$ cat src/rtl/adder_pkg.sv
// Shared constants and helpers for the pipelined add/subtract unit.
// Saturation bounds are produced wide and sliced to the operand width by the user.
package adder_pkg;

    localparam int   SEG_DEFAULT = 4;
    localparam logic OP_ADD      = 1'b0;
    localparam logic OP_SUB      = 1'b1;
    localparam int   SAT_MAX_W   = 128;

    function automatic logic [SAT_MAX_W-1:0] sat_max(input int w);
        return (SAT_MAX_W'(1) << (w - 1)) - SAT_MAX_W'(1);
    endfunction

    function automatic logic [SAT_MAX_W-1:0] sat_min(input int w);
        return SAT_MAX_W'(1) << (w - 1);
    endfunction

endpackage

$ cat src/rtl/cla_segment.sv
// SEG-bit carry-lookahead adder segment; g/p summarise the whole segment
// so a higher level can look ahead across segments.
module cla_segment #(
    parameter int SEG = 4
) (
    input  logic [SEG-1:0] a,
    input  logic [SEG-1:0] b,
    input  logic           cin,
    output logic [SEG-1:0] s,
    output logic           cout,
    output logic           g,
    output logic           p
);
    logic [SEG-1:0] gi;
    logic [SEG-1:0] pi;
    logic [SEG:0]   c;

    assign gi = a & b;
    assign pi = a ^ b;

    // each carry is a flat sum of products of generates/propagates, not a ripple through c
    always_comb begin
        logic gen_acc;
        logic term;
        gen_acc = 1'b0;
        term    = 1'b0;
        c       = '0;
        g       = 1'b0;
        c[0]    = cin;
        for (int i = 0; i < SEG; i++) begin
            gen_acc = 1'b0;
            for (int j = 0; j <= i; j++) begin
                term = gi[j];
                for (int m = j + 1; m <= i; m++) term = term & pi[m];
                gen_acc = gen_acc | term;
            end
            term = cin;
            for (int m = 0; m <= i; m++) term = term & pi[m];
            c[i+1] = gen_acc | term;
            g      = gen_acc;
        end
    end

    assign s    = pi ^ c[SEG-1:0];
    assign cout = c[SEG];
    assign p    = &pi;

endmodule

$ cat src/rtl/pipelined_adder.sv
// Pipelined add/subtract unit: stage k resolves operand chunk k, carry registered between stages.
// Define ADDER_SAT_EN to add the sat port and signed clamping of overflowed results.
module pipelined_adder
    import adder_pkg::*;
#(
    parameter int WIDTH  = 32,
    parameter int STAGES = 2,
    parameter int SEG    = SEG_DEFAULT
) (
    input  logic             clk,
    input  logic             rst_n,
    input  logic             in_valid,
    output logic             in_ready,
    input  logic [WIDTH-1:0] a,
    input  logic [WIDTH-1:0] b,
    input  logic             cin,
    input  logic             op_sub,
`ifdef ADDER_SAT_EN
    input  logic             sat,
`endif
    output logic             out_valid,
    input  logic             out_ready,
    output logic [WIDTH-1:0] s,
    output logic             cout,
    output logic             ovf,
    output logic             zero
);
    localparam int CHUNK = WIDTH / STAGES;
    localparam int NSEG  = CHUNK / SEG;

    logic adv;

    // x_*: token entering stage k; y_*: its sum/carry once chunk k is resolved
    logic             x_v [STAGES];
    logic [WIDTH-1:0] x_a [STAGES];
    logic [WIDTH-1:0] x_b [STAGES];
    logic [WIDTH-1:0] x_s [STAGES];
    logic             x_c [STAGES];
    logic [WIDTH-1:0] y_s [STAGES];
    logic             y_c [STAGES];
`ifdef ADDER_SAT_EN
    logic             x_sat [STAGES];
`endif

    assign adv      = !out_valid || out_ready;
    assign in_ready = adv;

    assign x_v[0] = in_valid;
    assign x_a[0] = a;
    assign x_b[0] = (op_sub == OP_SUB) ? ~b : b;
    assign x_c[0] = (op_sub == OP_SUB) ? 1'b1 : cin;
    assign x_s[0] = '0;
`ifdef ADDER_SAT_EN
    assign x_sat[0] = sat;
`endif

    genvar k, j;
    generate
        for (k = 0; k < STAGES; k++) begin : g_stage
            localparam logic [WIDTH-1:0] MASK = WIDTH'({CHUNK{1'b1}}) << (k * CHUNK);
            logic [NSEG:0]    sc;
            logic [CHUNK-1:0] cs;
            logic [NSEG-1:0]  sg;
            logic [NSEG-1:0]  sp;
            logic             unused_gp;

            assign sc[0] = x_c[k];
            for (j = 0; j < NSEG; j++) begin : g_seg
                cla_segment #(.SEG(SEG)) u_seg (
                    .a    (x_a[k][k*CHUNK + j*SEG +: SEG]),
                    .b    (x_b[k][k*CHUNK + j*SEG +: SEG]),
                    .cin  (sc[j]),
                    .s    (cs[j*SEG +: SEG]),
                    .cout (sc[j+1]),
                    .g    (sg[j]),
                    .p    (sp[j])
                );
            end
            assign unused_gp = ^{sg, sp};

            assign y_s[k] = (x_s[k] & ~MASK) | (WIDTH'(cs) << (k * CHUNK));
            assign y_c[k] = sc[NSEG];

            if (k < STAGES - 1) begin : g_reg
                // ---- stage k -> k+1 boundary ----
                logic             vld_p;
                logic [WIDTH-1:0] a_p;
                logic [WIDTH-1:0] b_p;
                logic [WIDTH-1:0] s_p;
                logic             c_p;

                always_ff @(posedge clk or negedge rst_n) begin
                    if (!rst_n)   vld_p <= 1'b0;
                    else if (adv) vld_p <= x_v[k];
                end

                always_ff @(posedge clk) begin
                    if (adv) begin
                        a_p <= x_a[k];
                        b_p <= x_b[k];
                        s_p <= y_s[k];
                        c_p <= y_c[k];
                    end
                end

                assign x_v[k+1] = vld_p;
                assign x_a[k+1] = a_p;
                assign x_b[k+1] = b_p;
                assign x_s[k+1] = s_p;
                assign x_c[k+1] = c_p;
`ifdef ADDER_SAT_EN
                logic sat_p;
                always_ff @(posedge clk) begin
                    if (adv) sat_p <= x_sat[k];
                end
                assign x_sat[k+1] = sat_p;
`endif
            end else begin : g_out
                // ---- final stage -> output boundary ----
                logic             ovf_n;
                logic [WIDTH-1:0] s_n;

                assign ovf_n = (x_a[k][WIDTH-1] == x_b[k][WIDTH-1]) &&
                               (y_s[k][WIDTH-1] != x_a[k][WIDTH-1]);
`ifdef ADDER_SAT_EN
                localparam logic [SAT_MAX_W-1:0] SMAX = sat_max(WIDTH);
                localparam logic [SAT_MAX_W-1:0] SMIN = sat_min(WIDTH);
                // overflow direction follows the shared operand sign
                assign s_n = (x_sat[k] && ovf_n)
                           ? (x_a[k][WIDTH-1] ? SMIN[WIDTH-1:0] : SMAX[WIDTH-1:0])
                           : y_s[k];
`else
                assign s_n = y_s[k];
`endif
                always_ff @(posedge clk or negedge rst_n) begin
                    if (!rst_n) begin
                        out_valid <= 1'b0;
                        s         <= '0;
                        cout      <= 1'b0;
                        ovf       <= 1'b0;
                    end else if (adv) begin
                        out_valid <= x_v[k];
                        if (x_v[k]) begin
                            s    <= s_n;
                            cout <= y_c[k];
                            ovf  <= ovf_n;
                        end
                    end
                end
            end
        end
    endgenerate

    assign zero = out_valid && (s == '0);

endmodule

$ cat config.mk
export PLATFORM = asap7
export DESIGN_NAME = pipelined_adder
export DESIGN_NICKNAME = d
export VERILOG_FILES = /design/src/rtl/adder_pkg.sv /design/src/rtl/cla_segment.sv /design/src/rtl/pipelined_adder.sv
export SDC_FILE = /design/constraint.sdc
export NUM_CORES = 1
export LEC_CHECK = 0
export BUFFER_PORTS_ARGS = -buffer_cell BUFx2_ASAP7_75t_R
export CORE_UTILIZATION = 29
export CORNER = BC
export DETAILED_ROUTE_END_ITERATION = 10
export HOLD_SLACK_MARGIN = 10.0
export PLACE_DENSITY_LB_ADDON = 0.08
export SLEW_MARGIN = 20
export SYNTH_ARGS = -nofsm -noshare
export SYNTH_HDL_FRONTEND = slang
export SYNTH_HIERARCHICAL = 1
export SYNTH_MINIMUM_KEEP_SIZE = 0
export SYNTH_SLANG_ARGS = --single-unit
$ cat constraint.sdc
# times in ps, capacitances in fF
create_clock -name clk -period 1095 [get_ports clk]
set_input_delay 164.25 -clock clk [delete_from_list [all_inputs] [get_ports clk]]
set_output_delay 164.25 -clock clk [all_outputs]
set_load 2 [all_outputs]
$ cat asap7_excerpts/config.mk
# Excerpt of asap7/config.mk
# The design's config.mk overrides what is set with ?=.
export DONT_USE_CELLS          = *x1p*_ASAP7* *xp*_ASAP7*
export DONT_USE_CELLS          += SDF* ICG*
export MIN_ROUTING_LAYER       ?= M2
export MIN_CLK_ROUTING_LAYER   ?= M4
export MAX_ROUTING_LAYER       ?= M7
$ cat asap7_excerpts/tech.lef
# Excerpt of asap7/lef/asap7_tech_1x_201209.lef
LAYER M1
  TYPE ROUTING ;
  DIRECTION VERTICAL ;
  PITCH 0.036 ;
  WIDTH 0.018 ;
END M1
LAYER M2
  TYPE ROUTING ;
  DIRECTION HORIZONTAL ;
  WIDTH 0.018 ;
  PITCH 0.045 0.036 ;
END M2
LAYER M3
  TYPE ROUTING ;
  DIRECTION VERTICAL ;
  PITCH 0.036 ;
  WIDTH 0.018 ;
END M3
LAYER M4
  TYPE ROUTING ;
  DIRECTION HORIZONTAL ;
  PITCH 0.048 ;
  WIDTH 0.024 ;
END M4
LAYER M5
  TYPE ROUTING ;
  DIRECTION VERTICAL ;
  PITCH 0.048 ;
  WIDTH 0.024 ;
END M5
LAYER M6
  TYPE ROUTING ;
  DIRECTION HORIZONTAL ;
  PITCH 0.064 ;
  WIDTH 0.032 ;
END M6
LAYER M7
  TYPE ROUTING ;
  DIRECTION VERTICAL ;
  PITCH 0.064 ;
  WIDTH 0.032 ;
  TYPE ROUTING ;
  DIRECTION VERTICAL ;
END M7
# Excerpt of asap7/lef/asap7sc7p5t_28_R_1x_220121a.lef
SITE asap7sc7p5t
  CLASS CORE ;
  SIZE 0.054 BY 0.270 ;
END asap7sc7p5t
$ cat asap7_excerpts/setRC.tcl
# Excerpt of asap7/setRC.tcl
# Resistance in kohm and capacitance in fF, per um of wire. Final timing uses extracted values instead.
set_layer_rc -layer M2 -resistance 4.62311E-02 -capacitance 1.84542E-01
set_layer_rc -layer M3 -resistance 3.63251E-02 -capacitance 1.53955E-01
set_layer_rc -layer M4 -resistance 2.03083E-02 -capacitance 1.89434E-01
set_layer_rc -layer M5 -resistance 1.93005E-02 -capacitance 1.71593E-01
set_layer_rc -layer M6 -resistance 1.18619E-02 -capacitance 1.76146E-01
set_layer_rc -layer M7 -resistance 1.25311E-02 -capacitance 1.47030E-01
set_wire_rc -signal -resistance 3.23151E-02 -capacitance 1.73323E-01
set_wire_rc -clock -resistance 5.13971E-02 -capacitance 1.44549E-01
$ cat asap7_excerpts/cells.lib
/* Excerpt of the cell library that the flow read, with its values unchanged. Cells: for some kinds
   of gate, the type with the most instances after synthesis of the first run. It also covers part
   of the worst setup path after layout of the first run. Delay tables are given for some arcs of
   that path, cut to the rows and columns near its slews and loads. Further tables are examples,
   with their first few index points only. All files have the units and conditions of the first.
   Everything else is left out. */
/* asap7/lib/NLDM/asap7sc7p5t_AO_RVT_FF_nldm_211120.lib.gz */
library (asap7sc7p5t_AO_RVT_FF_nldm_211120) {
  delay_model : table_lookup;
  capacitive_load_unit (1,ff);
  leakage_power_unit : "1pW";
  time_unit : "1ps";
  voltage_unit : "1V";
  nom_temperature : 0;
  nom_voltage : 0.77;
  operating_conditions (PVT_0P77V_0C) {
    process : 1;
    temperature : 0;
    voltage : 0.77;
  }
  cell (AO21x1_ASAP7_75t_R) {
    area : 0.08748;
    leakage_power () {
      value : 82.0151;
    }
    pin (Y) {
      direction : output;
      function : "(A1 * A2) + (B)";
    }
    pin (A1) {
      direction : input;
      capacitance : 0.620008;
      rise_capacitance : 0.620008;
      fall_capacitance : 0.611597;
    }
    pin (A2) {
      direction : input;
      capacitance : 0.634173;
      rise_capacitance : 0.634173;
      fall_capacitance : 0.634001;
    }
    pin (B) {
      direction : input;
      capacitance : 0.634463;
      rise_capacitance : 0.626818;
      fall_capacitance : 0.634463;
    }
  }
}
/* asap7/lib/NLDM/asap7sc7p5t_INVBUF_RVT_FF_nldm_220122.lib.gz */
library (asap7sc7p5t_INVBUF_RVT_FF_nldm_211120) {
  lu_table_template (delay_template_7x7_x1) {
    variable_1 : input_net_transition;
    variable_2 : total_output_net_capacitance;
  }
  cell (BUFx2_ASAP7_75t_R) {
    area : 0.0729;
    pin (Y) {
      direction : output;
      function : "A";
      timing () {
        related_pin : "A";
        timing_sense : positive_unate;
        timing_type : combinational;
        cell_fall (delay_template_7x7_x1) {
          index_1 ("5, 10, 20, 40, 80, 160, 320");
          index_2 ("1.44, 2.88, 5.76");
          values ( \
            "13.3951, 15.6055, 19.421", \
            "15.033, 17.2451, 21.0313", \
            "18.1586, 20.3794, 24.1683", \
            "22.9131, 25.2633, 29.1814", \
            "29.5341, 32.0679, 36.0939", \
            "38.7051, 41.5085, 45.8997", \
            "51.8613, 55.0698, 59.9474" \
          );
        }
      }
    }
    pin (A) {
      direction : input;
      capacitance : 0.577042;
      rise_capacitance : 0.577042;
      fall_capacitance : 0.576706;
    }
  }
  cell (INVx1_ASAP7_75t_R) {
    area : 0.04374;
    leakage_power () {
      value : 32.6162;
    }
    pin (Y) {
      direction : output;
      function : "!A";
    }
    pin (A) {
      direction : input;
      capacitance : 0.683716;
      rise_capacitance : 0.683678;
      fall_capacitance : 0.683716;
    }
  }
  cell (INVx3_ASAP7_75t_R) {
    area : 0.0729;
    pin (Y) {
      direction : output;
      function : "!A";
      timing () {
        related_pin : "A";
        timing_sense : negative_unate;
        timing_type : combinational;
        cell_fall (delay_template_7x7_x1) {
          index_1 ("80, 160, 320");
          index_2 ("46.08, 92.16");
          values ( \
            "62.8259, 98.5197", \
            "82.2742, 124.39", \
            "107.662, 162.674" \
          );
        }
      }
    }
    pin (A) {
      direction : input;
      capacitance : 1.95945;
      rise_capacitance : 1.95867;
      fall_capacitance : 1.95945;
    }
  }
}
/* asap7/lib/NLDM/asap7sc7p5t_SIMPLE_RVT_FF_nldm_211120.lib.gz */
library (asap7sc7p5t_SIMPLE_RVT_FF_nldm_250407) {
  lu_table_template (delay_template_7x7) {
    variable_1 : input_net_transition;
    variable_2 : total_output_net_capacitance;
  }
  cell (AND2x2_ASAP7_75t_R) {
    area : 0.08748;
    cell_leakage_power : 91.3895;
    leakage_power () {
      value : 91.3895;
    }
    pin (Y) {
      direction : output;
      function : "(A * B)";
    }
    pin (A) {
      direction : input;
      capacitance : 0.565527;
      rise_capacitance : 0.565527;
      fall_capacitance : 0.554236;
    }
    pin (B) {
      direction : input;
      capacitance : 0.577011;
      rise_capacitance : 0.576139;
      fall_capacitance : 0.577011;
    }
  }
  cell (NOR2x2_ASAP7_75t_R) {
    area : 0.1458;
    pin (Y) {
      direction : output;
      function : "(!A * !B)";
      timing () {
        related_pin : "B";
        timing_sense : negative_unate;
        timing_type : combinational;
        cell_rise (delay_template_7x7) {
          index_1 ("5, 10");
          index_2 ("23.04, 46.08, 92.16");
          values ( \
            "34.1921, 63.8194, 123.039", \
            "35.7729, 65.4195, 124.63" \
          );
        }
      }
    }
    pin (A) {
      direction : input;
      capacitance : 2.10831;
      rise_capacitance : 2.03878;
      fall_capacitance : 2.10831;
    }
    pin (B) {
      direction : input;
      capacitance : 2.22658;
      rise_capacitance : 2.22658;
      fall_capacitance : 2.22236;
    }
  }
  cell (XOR2x2_ASAP7_75t_R) {
    area : 0.16038;
    cell_leakage_power : 157.72;
    leakage_power () {
      value : 157.72;
    }
    pin (Y) {
      direction : output;
      function : "(A * !B) + (!A * B)";
    }
    pin (A) {
      direction : input;
      capacitance : 0.995826;
      rise_capacitance : 0.918719;
      fall_capacitance : 0.995826;
    }
    pin (B) {
      direction : input;
      capacitance : 1.08174;
      rise_capacitance : 1.08174;
      fall_capacitance : 1.0752;
    }
  }
}
/* asap7/lib/NLDM/asap7sc7p5t_SEQ_RVT_FF_nldm_220123.lib */
library (asap7sc7p5t_SEQ_RVT_FF_nldm_220123) {
  power_lut_template (passive_power_template_7x1) {
    variable_1 : input_transition_time;
  }
  cell (DFFHQNx1_ASAP7_75t_R) {
    area : 0.2916;
    leakage_power () {
      value : 150.698;
    }
    pin (QN) {
      direction : output;
      function : "IQN";
    }
    pin (CLK) {
      direction : input;
      capacitance : 0.52201;
      rise_capacitance : 0.517449;
      fall_capacitance : 0.52201;
      internal_power () {
        when : "(!D * !QN)";
        fall_power (passive_power_template_7x1) {
          index_1 ("5, 10, 20");
          values ( \
            "0.729938, 0.724046, 0.718802" \
          );
        }
      }
    }
    pin (D) {
      direction : input;
      capacitance : 0.62135;
      rise_capacitance : 0.62135;
      fall_capacitance : 0.619256;
    }
    ff (IQN,IQNN) {
      clocked_on : "CLK";
      next_state : "!D";
    }
  }
}
* Word-level counts from Yosys, hierarchy flattened *
Cells that the tools add are included.

storage, ports and cells
  register bits after elaboration = 117
  output and inout port bits = 37

cells by class
  eq/ne operators = 2
  mux-type cells = 2
  bitwise operators = 186
  reductions and logical operators = 6

operators with widths
  cell                 count
  $and A1 B1 Y1        80
  $or A1 B1 Y1         80
  $xor A4 B4 Y4        16
  $and A4 B4 Y4        8
  $logic_not A32 Y1    1
  $mux W32             1
  $not A32 Y32         1
  $or A16 B32 Y32      1
  $logic_and A1 B1 Y1  2
  $reduce_and A2 Y1    1
  $eq A1 B1 Y1         1
  $logic_not A1 Y1     1
  $logic_or A1 B1 Y1   1
  $mux W1              1
  $ne A1 B1 Y1         1

* Logic depth before layout (Yosys ltp) *
Gate-level depths: netlist of the first run.

  word-level depth = 26
  mapped depth = 19
  mapped depth without buffers = 18

* Modules after synthesis *
The synthesis of the first run kept the hierarchy.

modules (own cells, without submodules)
  module           instances  cells an instance  area each (um^2)  sequential area each (um^2)
  pipelined_adder  1          397                56.264            27.935
  cla_segment      8          24                 2.785             0.000

* Worst setup path before layout of the first run *
No wires, ideal clock.

  path kind = input-to-reg
  start = input port op_sub
  end = register g_stage[0].g_reg.s_p[15]
  arrival = 513.2 ps
  path slack = 566.7 ps
  stages on the path = 19
  path buffers = 3
  cells stage by stage = BUFx6f > BUFx6f > BUFx3 > OR2x2 > MAJx2 > MAJx2 > AO21x2 > MAJx2 > MAJx2 > AO21x2 > MAJx2 > MAJx2 > AO21x2 > MAJx2 > MAJx2 > INVx1 > FAx1 > XOR2x2 > AO21x1

between the ends
  elaborated cells on any way between the ends = 62
  those cells by class = 2 x mux; 60 x bitwise

RTL lines
  what                         RTL line                source
  start: declaration           pipelined_adder.sv:17   input logic op_sub,
  $mux W1                      pipelined_adder.sv:51   assign x_c[0] = (op_sub == OP_SUB) ? 1'b1 : cin;
  named net g_stage[0].sc[0]   pipelined_adder.sv:61   logic [NSEG:0] sc;
  $and A1 B1 Y1 (4 in series)  cla_segment.sv:38       for (int m = 0; m <= i; m++) term = term & pi[m];
  $or A1 B1 Y1                 cla_segment.sv:39       c[i+1] = gen_acc | term;
  named net g_stage[0].sc[1]   pipelined_adder.sv:61
  $and A1 B1 Y1 (4 in series)  cla_segment.sv:38
  $or A1 B1 Y1                 cla_segment.sv:39
  named net g_stage[0].sc[2]   pipelined_adder.sv:61
  $and A1 B1 Y1 (4 in series)  cla_segment.sv:38
  $or A1 B1 Y1                 cla_segment.sv:39
  named net g_stage[0].sc[3]   pipelined_adder.sv:61
  $and A1 B1 Y1 (3 in series)  cla_segment.sv:38
  $or A1 B1 Y1                 cla_segment.sv:39
  $xor A4 B4 Y4                cla_segment.sv:44       assign s = pi ^ c[SEG-1:0];
  named net g_stage[0].cs[15]  pipelined_adder.sv:62   logic [CHUNK-1:0] cs;
  end signal: assignment       pipelined_adder.sv:101  s_p <= y_s[k];
  end: declaration             pipelined_adder.sv:89   logic [WIDTH-1:0] s_p;

The timed path passes the listed nets, and every way through them passes these cells.
A chain may end at the register's enable or synchronous reset.

* Worst setup path after layout of the first run *
  start = input port out_ready
  end = output port in_ready

between the ends
  word-level cells in the longest chain between the ends = 1

RTL lines
  what                RTL line               source
  start: declaration  pipelined_adder.sv:22  input logic out_ready,
  $logic_or A1 B1 Y1  pipelined_adder.sv:45  assign adv = !out_valid || out_ready;
  end: declaration    pipelined_adder.sv:13  output logic in_ready,

Every way passes these cells.

* The excerpt's cells in the synthesized netlist of the first run *
cells by type
  library cell                   count  total area (um^2)
  INVx1                          116    5.074
  XOR2x2                         72     11.547
  AO21x1                         55     4.811
  AND2x2                         50     4.374
  DFFHQNx1                       49     14.288
  BUFx2                          11     0.802
  NOR2x2                         2      0.292
  INVx3                          1      0.073
  types not in the excerpt (22)  233    37.281
  total                          589    78.542

* Worst setup path after layout of the first run, arc by arc *
With extracted wires. A load is pins plus wire; the timer also models wire resistance, so a delay can differ from the table's value at that load.

start of the path
  path kind = input-to-output
  arrival at the input port = 164.2 ps

arc by arc
  library cell  timing arc  edge in and out  wire delay to the input (ps)  slew at the input (ps)  load capacitance (fF)  arc delay (ps)  arrival at the output (ps)
  BUFx2         A -> Y      fall -> fall     0.0                           0.2                     2.50                   13.2            177.5
  NOR2x2        B -> Y      fall -> rise     0.4                           10.0                    57.93                  68.3            246.2
  INVx3         A -> Y      rise -> fall     24.6                          202.7                   61.15                  94.4            365.2
  BUFx2         A -> Y      fall -> fall     12.3                          164.1                   2.31                   40.7            418.2

end of the path
  arrival = 418.4 ps
  data required time = 930.8 ps
  path slack = 512.3 ps

==> implementation parameters, run 1 <==
Parameter                              Value

Critical path
  Top fanout value on the critical path    69
  Worst Path Arrival    418 ps
  Worst Setup Path Type    input pin to primary output
  Critical Path Sink Type    primary output
  Critical-path cell with the highest stage delay    INVx3_ASAP7_75t_R
  Buffering stage count on the worst path with inverters included    3
  Gate family responsible for the most delay along the worst path    buffers and inverters
  Crit path top cell by count    BUFx2_ASAP7_75t_R
  Startpoint class of the critical path    input pin
  Critical Path Max Stage Delay    94 ps
  Data required time of the critical path    931 ps
  Critical path cell sequence    BUFx2 -> NOR2x2 -> INVx3 -> BUFx2

Clocking
  Number of buffers between clock root and the deepest sink    2
  Hold buffer count at CTS    0
  Number of sinks on the clock net    85
  Clock slew at the register clock pins of the worst setup and hold paths    22 ps
  Clock tree from TritonCTS    built
  CTS buffer count    9
  Total of cells resized after clock tree synthesis    0
  H-Tree Depth    3
  Root buffer selected by CTS    BUFx4_ASAP7_75t_R
  Clock latency on the worst-skew pair    50 ps
  Post-CTS setup repair buffer count    0

GRT
  Gr ovfl total    0
  Wire length of the first global-routing pass    2230 um
  Maximum number of pins on one net before global-route repair    70
  Total track usage    5.48%
  Vias in the first global route    4668

Route
  Uppermost layer routed    M5
  DRC violations left    0
  M2 Wirelength    588 um
  M3 WL    691 um
  Sum of routed wire length over all layers    1430 um
  M4 wire len    76 um
  Average vias per placed instance    5.74
  Number of optimization iterations in the first detailed-route pass    3
  Count of vias placed by the detailed router    4578
  Post-route antenna net violation count    0
  Number of design-rule violations left by the first detailed-router iteration    67
  DR WL/cell    1.79 um

Timing
  Unrepaired setup endpoints after global routing    no
  Fin crit share    53.2%
  Setup-violating endpoint count in the final report    0
  F_max    1720 MHz
  Worst relative slew slack    33.4%
  Actual slew at the worst max-slew pin    213 ps
  Tmin final    583 ps
  Accumulated negative setup slack    0 ps
  Hold violation count in the final report    0
  Final count of pins violating max slew    0
  Post-Route Skew    4.42 ps

Placement
  Number of input and output port buffers inserted    106
  Placed insts    782
  Detailed-placement wirelength estimate    1060 um
  Routability congestion estimate    0.509

Die
  Die Width    18.0 um
  Effective utilization at floorplan    29.7%
  Num rows    58
  Area of the die    323 um2
  Chip Height    18.0 um
  Ports    107
  Area of the core    249 um2

Synthesis
  Number of cells produced by synthesis    549
  Synth warn    40
  Average footprint of a synthesized cell    0.135 um2
  Post-Synthesis Cell Area    74.0 um2

Layout
  Share of cells above drive strength 1    45.5%
  Synthesis-to-layout area growth    16.2%
  Number of antenna diodes    0
  Filler-free cell count of the finished design    798
  Layout Nets    763

Power
  Total power draw    498 uW
  Proportion of power drawn by flip-flops and latches    39.8%
  Logic gate share of total power    44.6%
  Static Leakage    51.7 nW
  Switching power as a share of total power    34.0%
  Switching power of the nets    169 uW
  Clock network fraction of total power    15.6%
  Internal power component    328 uW
  Largest vdd supply drop    1600 uV
  Total power per unit cell area    5790 nW/um2

Run status
  Outcome    finished, final reports clean

Flow run
  Reported max-cap violation count    0

Min path
  Hold crit path type    flip-flop to flip-flop
==> worst paths after layout <==
check | to | slack (ps) | cells after the start | startpoint
setup reg to reg | ovf$_DFFE_PN0P_ | 704 | 18 | g_stage[0].g_reg.b_p[16]$_DFFE_PP_
max in group asynchronous | s[19]$_DFFE_PN0P_ | 931 | 1 | rst_n
setup / recovery | in_ready | 512 | 4 | out_ready
min in group asynchronous | s[3]$_DFFE_PN0P_ | 128 | 1 | rst_n
hold reg to reg | s[4]$_DFFE_PN0P_ | 35 | 1 | g_stage[0].g_reg.s_p[4]$_DFFE_PP_
hold / removal | s[4]$_DFFE_PN0P_ | 35 | 1 | g_stage[0].g_reg.s_p[4]$_DFFE_PP_
==> registers in the layout, summed over array words and instances, names as in the netlist <==
name / cells
ovf: 1
g_stage.g_reg.b_p: 16
g_stage.g_reg.a_p: 16
cout: 1
out_valid: 1
s: 32
g_stage.g_reg.s_p: 16
g_stage.g_reg.vld_p: 1
g_stage.g_reg.c_p: 1
==> cell type report <==
type                            count  area, um2
Clock buffer                       12       1.44
Clock inverter                      4      0.350
Fill cell                        1291        164
Inverter                          117       5.15
Multi-Input combinational cell    321       38.3
Sequential cell                    85       27.9
Tap cell                          116       3.38
Tie cell                           36       1.57
Timing Repair Buffer              107       7.81
==> layout by cell type, fill, tap and decap left out, types with 24 or more instances in the layout <==
master,count
INVx1_ASAP7_75t_R,116
BUFx2_ASAP7_75t_R,106
XOR2x2_ASAP7_75t_R,64
DFFHQNx1_ASAP7_75t_R,49
AO21x1_ASAP7_75t_R,47
AND2x2_ASAP7_75t_R,42
DFFASRHQNx1_ASAP7_75t_R,36
TIEHIx1_ASAP7_75t_R,36
OA21x2_ASAP7_75t_R,34
MAJx2_ASAP7_75t_R,24
==> routing by layer <==
| metal | global-route usage, % | vias up |
|---|---|---|
| M7 | 0 | - |
| M6 | 0 | 0 |
| M5 | 2.18 | 0 |
| M4 | 1.90 | 72 |
| M3 | 11.1 | 147 |
| M2 | 11.7 | 2502 |
| M1 | - | 1857 |
==> power by group through the flow <==
stage	registers (mW)	clock network, mW	logic [mW]
floorplan	0.196	0	0.184
global placement	0.203	0	0.224
detailed placement	0.203	0	0.225
CTS	0.199	0.0796	0.226
global route	0.201	0.0824	0.234
finish	0.198	0.0775	0.222
==> worst register-to-register path, stage by stage (launching register included) <==
cell and delay, ps:
DFFHQNx1_ASAP7_75t_R 38, INVx1_ASAP7_75t_R 12, MAJx2_ASAP7_75t_R 24, MAJx2_ASAP7_75t_R 21
AO21x2_ASAP7_75t_R 20, MAJx2_ASAP7_75t_R 21, MAJx2_ASAP7_75t_R 21, AO21x2_ASAP7_75t_R 20
MAJx2_ASAP7_75t_R 21, MAJx2_ASAP7_75t_R 20, AO21x2_ASAP7_75t_R 20, MAJx2_ASAP7_75t_R 21
MAJx2_ASAP7_75t_R 21, INVx1_ASAP7_75t_R 10, FAx1_ASAP7_75t_R 15, XOR2x2_ASAP7_75t_R 30
AND3x1_ASAP7_75t_R 18, OR4x1_ASAP7_75t_R 12, OA21x2_ASAP7_75t_R 16
==> stage by stage <==
| stage | util, % | hold slack, ps | cell area [um2] | setup WS [ps] |
|---|---|---|---|---|
| floorplan | - | 35.8 | 75.5 | 567 |
| global placement | 33.7 | 37.2 | 84.2 | 526 |
| detailed placement | 33.7 | 36.7 | 84.2 | 524 |
| CTS | 34.5 | 34.7 | 86.0 | 525 |
| global route | 34.5 | 34.9 | 86.0 | 498 |
| finish | 34.5 | 34.9 | 86.0 | 512 |
(Power assumes the default switching activity.)
==> run 2, diff against run 1 <==
==> constraint.sdc (replaced) <==
# times in ps, capacitances in fF
create_clock -name clk -period 485 [get_ports clk]
set_input_delay 72.75 -clock clk [delete_from_list [all_inputs] [get_ports clk]]
set_output_delay 72.75 -clock clk [all_outputs]
set_load 2 [all_outputs]
==> implementation parameters, run 2 (synthesis gave the netlist of run 1 again) <==
Parameter                              Value

Run status
  Outcome    finished, final reports clean

Layout
  Core utilization of the finished layout    34.5%
  Synthesis-to-layout area growth    16.3%
  Commonest non-fill, non-tap cells in the layout    116 x INVx1_ASAP7_75t_R, 108 x BUFx2_ASAP7_75t_R, 64 x XOR2x2_ASAP7_75t_R, 49 x DFFHQNx1_ASAP7_75t_R, 47 x AO21x1_ASAP7_75t_R
  Share of cells above drive strength 1    45.7%
  Filler cell count    1290
  Layout Nets    766
  Number of antenna diodes    0
  Flip-flop count of the largest register after layout    32
  Largest reg by FF count    s
  Leading cell type in the layout, fill and taps excluded    INVx1_ASAP7_75t_R
  Final non-filler cell area    86.1 um2

Clocking
  Clock latency on the worst-skew pair    50 ps
  CTS buffer count    9
  Total of cells resized after clock tree synthesis    0
  H-Tree Depth    3
  Clock tree from TritonCTS    built
  Post-CTS setup repair buffer count    0
  Clock slew at the register clock pins of the worst setup and hold paths    20 ps
  Number of buffers between clock root and the deepest sink    2
  Hold buffer count at CTS    0
  Root buffer selected by CTS    BUFx4_ASAP7_75t_R
  Number of sinks on the clock net    85

Power
  Largest vdd supply drop    2970 uV
  Switching power of the nets    378 uW
  Logic gate share of total power    45.4%
  Proportion of power drawn by flip-flops and latches    39.7%
  Switching power as a share of total power    34.0%
  Total power per unit cell area    12900 nW/um2
  Clock network fraction of total power    14.9%
  Static Leakage    51.8 nW
  Internal power component    733 uW

Timing
  Hold violation count in the final report    0
  Final count of pins violating max slew    0
  Tmin final    393 ps
  Accumulated negative setup slack    0 ps
  Fin crit share    81.0%
  F_max    2540 MHz
  Actual slew at the worst max-slew pin    138 ps
  Worst relative slew slack    57.0%
  Unrepaired setup endpoints after global routing    no
  Post-Route Skew    3.74 ps
  Setup-violating endpoint count in the final report    0

Die
  Ports    107
  Num rows    58
  Die Width    18.0 um
  Area of the core    249 um2
  Chip Height    18.0 um
  Area of the die    323 um2
  Effective utilization at floorplan    29.7%

Critical path
  Top fanout value on the critical path    3
  Startpoint class of the critical path    flip-flop
  Number of cells on the worst reg-to-reg path    18
  Worst Setup Path Type    flip-flop to flip-flop
  Critical Path Sink Type    flip-flop
  Worst Path Arrival    428 ps
  Data required time of the critical path    520 ps

GRT
  Maximum number of pins on one net before global-route repair    69
  Vias in the first global route    4810
  Total track usage    5.85%
  Gr ovfl total    0
  Wire length of the first global-routing pass    2380 um

Route
  Post-route antenna net violation count    0
  DR WL/cell    1.85 um
  Average vias per placed instance    5.74
  Sum of routed wire length over all layers    1480 um
  Number of optimization iterations in the first detailed-route pass    2
  Number of design-rule violations left by the first detailed-router iteration    91
  DRC violations left    0
  Count of vias placed by the detailed router    4598

Placement
  Detailed-placement wirelength estimate    1080 um
  Post-detailed-placement cell area    84.4 um2
  Routability congestion estimate    0.507
  Number of input and output port buffers inserted    106

Min path
  Hold crit path type    flip-flop to flip-flop
  Hold depth    1

Flow run
  Reported max-cap violation count    0
-- run 2: cell count changes in the layout (fill, tap and decap cells not counted), sizes merged --
cell / delta
BUF: +4
INV: -1
-- run 2: critical path, stage by stage, from the launching register on --
cell,delay [ps]
DFFHQNx1_ASAP7_75t_R,38
INVx1_ASAP7_75t_R,12
MAJx2_ASAP7_75t_R,24
MAJx2_ASAP7_75t_R,21
AO21x2_ASAP7_75t_R,20
MAJx2_ASAP7_75t_R,20
MAJx2_ASAP7_75t_R,21
AO21x2_ASAP7_75t_R,20
MAJx2_ASAP7_75t_R,20
MAJx2_ASAP7_75t_R,20
AO21x2_ASAP7_75t_R,19
MAJx2_ASAP7_75t_R,20
MAJx2_ASAP7_75t_R,21
INVx1_ASAP7_75t_R,9
FAx1_ASAP7_75t_R,15
XOR2x2_ASAP7_75t_R,31
AND3x1_ASAP7_75t_R,18
OR4x1_ASAP7_75t_R,12
OA21x2_ASAP7_75t_R,16
-- run 2: routing by layer --
metal	track usage, %	up-vias	wire (um)
M7	0	-	0
M6	0	0	0
M5	1.93	0	69
M4	2.34	69	93
M3	11.9	168	723
M2	12.4	2498	598
M1	-	1863	-
-- run 2: path summary, 6_finish.rpt --
path	from	endpoint	slack (ps)
max	g_stage[0].g_reg.b_p[16]$_DFFE_PP_	ovf$_DFFE_PN0P_	92
min reg2reg	g_stage[0].g_reg.s_p[4]$_DFFE_PP_	s[4]$_DFFE_PN0P_	34
max reg2reg	g_stage[0].g_reg.b_p[16]$_DFFE_PP_	ovf$_DFFE_PN0P_	92
min in group asynchronous	rst_n	s[3]$_DFFE_PN0P_	41
min	g_stage[0].g_reg.s_p[4]$_DFFE_PP_	s[4]$_DFFE_PN0P_	34
max in group asynchronous	rst_n	s[21]$_DFFE_PN0P_	415
-- run 2: stage by stage --
stage	total power [mW]	worst slack, ps	hold WS [ps]	std cells
finish	1.11	92.0	34.0	801
global placement	0.962	62.6	36.5	785
global route	1.16	77.9	30.4	801
floorplan	0.859	48.2	35.8	584
detailed placement	0.963	60.4	36.5	785
CTS	1.13	89.7	32.3	801
-- run 2: power by group through the flow --
stage | combinational [mW] | clock (mW) | sequential, mW
4_1_cts | 0.513 | 0.170 | 0.443
3_3_place_gp | 0.509 | 0 | 0.452
6_report | 0.504 | 0.165 | 0.442
3_5_place_dp | 0.511 | 0 | 0.452
2_1_floorplan | 0.415 | 0 | 0.443
5_1_grt | 0.534 | 0.177 | 0.447
-- run 2: layout make-up --
class                           count  area, um2  area share [%]
Multi-Input combinational cell    321       38.3            44.5
Sequential cell                    85       27.9            32.5
Timing Repair Buffer              110       8.08            9.38
Inverter                          117       5.15            5.98
Tap cell                          116       3.38            3.93
Tie cell                           36       1.57            1.83
Clock buffer                       13       1.41            1.64
Clock inverter                      3      0.233           0.271
==> run 3, diff against run 2 <==
==> constraint.sdc (replaced) <==
# times in ps, capacitances in fF
create_clock -name clk -period 360 [get_ports clk]
set_input_delay 54 -clock clk [delete_from_list [all_inputs] [get_ports clk]]
set_output_delay 54 -clock clk [all_outputs]
set_load 2 [all_outputs]
==> implementation parameters, run 3 (synthesis gave the netlist of run 1 again) <==
Parameter                              Value

Placement
  Number of input and output port buffers inserted    106
  Detailed-placement wirelength estimate    1090 um
  Post-detailed-placement cell area    85.3 um2
  Routability congestion estimate    0.496

Power
  Largest vdd supply drop    4250 uV
  Static Leakage    52.9 nW
  Total power draw    1.54 mW
  Logic gate share of total power    45.0%
  Switching power of the nets    518 uW
  Switching power as a share of total power    33.7%
  Proportion of power drawn by flip-flops and latches    38.8%
  Clock network fraction of total power    16.2%
  Total power per unit cell area    17600 nW/um2
  Internal power component    1.02 mW

Timing
  F_max    2680 MHz
  Accumulated negative setup slack    -12.7 ps
  Hold violation count in the final report    0
  Final count of pins violating max slew    0
  Setup-violating endpoint count in the final report    1
  Tmin final    373 ps
  Fin crit share    104%
  Unrepaired setup endpoints after global routing    yes
  Worst relative slew slack    59.9%
  Worst setup margin    -12.7 ps
  Post-Route Skew    3.24 ps
  Actual slew at the worst max-slew pin    128 ps

Route
  M3 WL    701 um
  Number of design-rule violations left by the first detailed-router iteration    78
  Post-route antenna net violation count    0
  Uppermost layer routed    M5
  Sum of routed wire length over all layers    1480 um
  Count of vias placed by the detailed router    4646
  Average vias per placed instance    5.71
  DR WL/cell    1.82 um
  Number of optimization iterations in the first detailed-route pass    3
  M4 wire len    79 um
  DRC violations left    0
  M2 Wirelength    623 um

Layout
  Synthesis-to-layout area growth    18.2%
  Core utilization of the finished layout    35.1%
  Final non-filler cell area    87.5 um2
  Share of cells above drive strength 1    47.5%
  Leading cell type in the layout, fill and taps excluded    INVx1_ASAP7_75t_R
  Largest reg by FF count    s
  Flip-flop count of the largest register after layout    32
  Number of antenna diodes    0
  Layout Nets    778
  Commonest non-fill, non-tap cells in the layout    110 x INVx1_ASAP7_75t_R, 106 x BUFx2_ASAP7_75t_R, 64 x XOR2x2_ASAP7_75t_R, 49 x DFFHQNx1_ASAP7_75t_R, 47 x AO21x1_ASAP7_75t_R

GRT
  Wire length of the first global-routing pass    2350 um
  Maximum number of pins on one net before global-route repair    68
  Gr ovfl total    0
  Vias in the first global route    4807
  Total track usage    5.81%

Die
  Effective utilization at floorplan    29.7%
  Area of the die    323 um2
  Num rows    58
  Chip Height    18.0 um
  Area of the core    249 um2
  Ports    107
  Die Width    18.0 um

Critical path
  Startpoint class of the critical path    flip-flop
  Worst Path Arrival    408 ps
  Worst Setup Path Type    flip-flop to flip-flop
  Critical Path Max Stage Delay    41 ps
  Critical Path Sink Type    flip-flop
  Critical-path cell with the highest stage delay    DFFHQNx1_ASAP7_75t_R
  Top fanout value on the critical path    3
  Critical path cell sequence    INVx2 -> MAJx2 -> MAJx2 -> AO21x2 -> MAJx2 -> MAJx2 -> AO21x2 -> MAJx2 -> MAJx2 -> AO21x2 -> MAJx2 -> MAJx2 -> INVx2 -> FAx1 -> XOR2x2 -> AND3x1 -> OR4x1 -> OA21x2
  Slack of the worst reg-to-reg path    -13 ps
  Data required time of the critical path    395 ps
  Crit path top cell by count    MAJx2_ASAP7_75t_R

Clocking
  Clock slew at the register clock pins of the worst setup and hold paths    20 ps
  Root buffer selected by CTS    BUFx4_ASAP7_75t_R
  CTS buffer count    9
  Clock tree from TritonCTS    built
  H-Tree Depth    3
  Number of sinks on the clock net    85
  Number of buffers between clock root and the deepest sink    2
  Hold buffer count at CTS    0
  Clock latency on the worst-skew pair    49 ps

Flow run
  Reported max-cap violation count    0

Run status
  Outcome    finished with violations
  Violations in the final reports    negative setup slack

Min path
  Hold crit path type    input pin to flip-flop
[run 3: cell types whose count changed in the layout (fill, tap and decap cells not counted), moves of 2 or more]
cell	change
INVx2_ASAP7_75t_R	+6
BUFx2_ASAP7_75t_R	-2
INVx1_ASAP7_75t_R	-6
BUFx3_ASAP7_75t_R	+12
[run 3: final cells by class]
cell class | instances | area [um2]
tie cells | 36 | 1.57
repair buffers | 122 | 9.13
inverters | 117 | 5.23
flip-flops and latches | 85 | 27.9
clock buffers | 12 | 1.56
multi-input cells | 321 | 38.3
fillers | 1281 | 162
well taps | 116 | 3.38
clock inverters | 4 | 0.335
[run 3: stage by stage]
stage	std cells	worst slack, ps	hold WS (ps)
2_1_floorplan	584	-30.4	35.8
5_1_grt	813	-22.9	12.2
4_1_cts	811	-13.8	13.4
3_3_place_gp	794	-28.5	36.5
6_report	813	-12.7	15.5
3_5_place_dp	794	-29.8	36.5
[run 3: layer usage]
layer / global-route usage, % / vias up
M7: 0 / -
M6: 0 / 0
M4: 1.87 / 73
M1: - / 1888
M5: 2.26 / 0
M2: 12.9 / 2514
M3: 11.5 / 171
[run 3: power groups by stage]
stage                     clock network, mW  registers (mW)  logic (mW)
after global routing                  0.265           0.603       0.731
after global placement                    0           0.610       0.694
after detailed placement                  0           0.610       0.696
final                                 0.249           0.596       0.692
after floorplan                           0           0.598       0.560
after CTS                             0.256           0.597       0.699
[run 3: timing repair]
action | in CTS | in global routing
pin swaps | 2 | 1
setup endpoints to repair | 2 | 2
hold endpoints to repair | 0 | 0
setup buffers | 1 | 2
resized for setup | 1 | 0
[run 3: path summary, 6_finish.rpt]
path / end / depth (start not counted) / startpoint
setup / recovery: ovf$_DFFE_PN0P_ / 18 / g_stage[0].g_reg.c_p$_DFFE_PP_
hold / removal: g_stage[0].g_reg.a_p[19]$_DFFE_PP_ / 2 / a[19]
setup reg to reg: ovf$_DFFE_PN0P_ / 18 / g_stage[0].g_reg.c_p$_DFFE_PP_
hold reg to reg: s[4]$_DFFE_PN0P_ / 1 / g_stage[0].g_reg.s_p[4]$_DFFE_PP_
max in group asynchronous: s[11]$_DFFE_PN0P_ / 1 / rst_n
min in group asynchronous: s[3]$_DFFE_PN0P_ / 1 / rst_n
[run 3: critical path: cells and delay by family, from the launching register on]
kind | cells | cell delay [ps]
AOI/OAI and AO/OA | 4 | 70
buffers and inverters | 2 | 16
DFF | 1 | 41
and+or+nand+nor | 2 | 30
xor gates and xnor gates | 1 | 30
adders and majority gates | 9 | 170
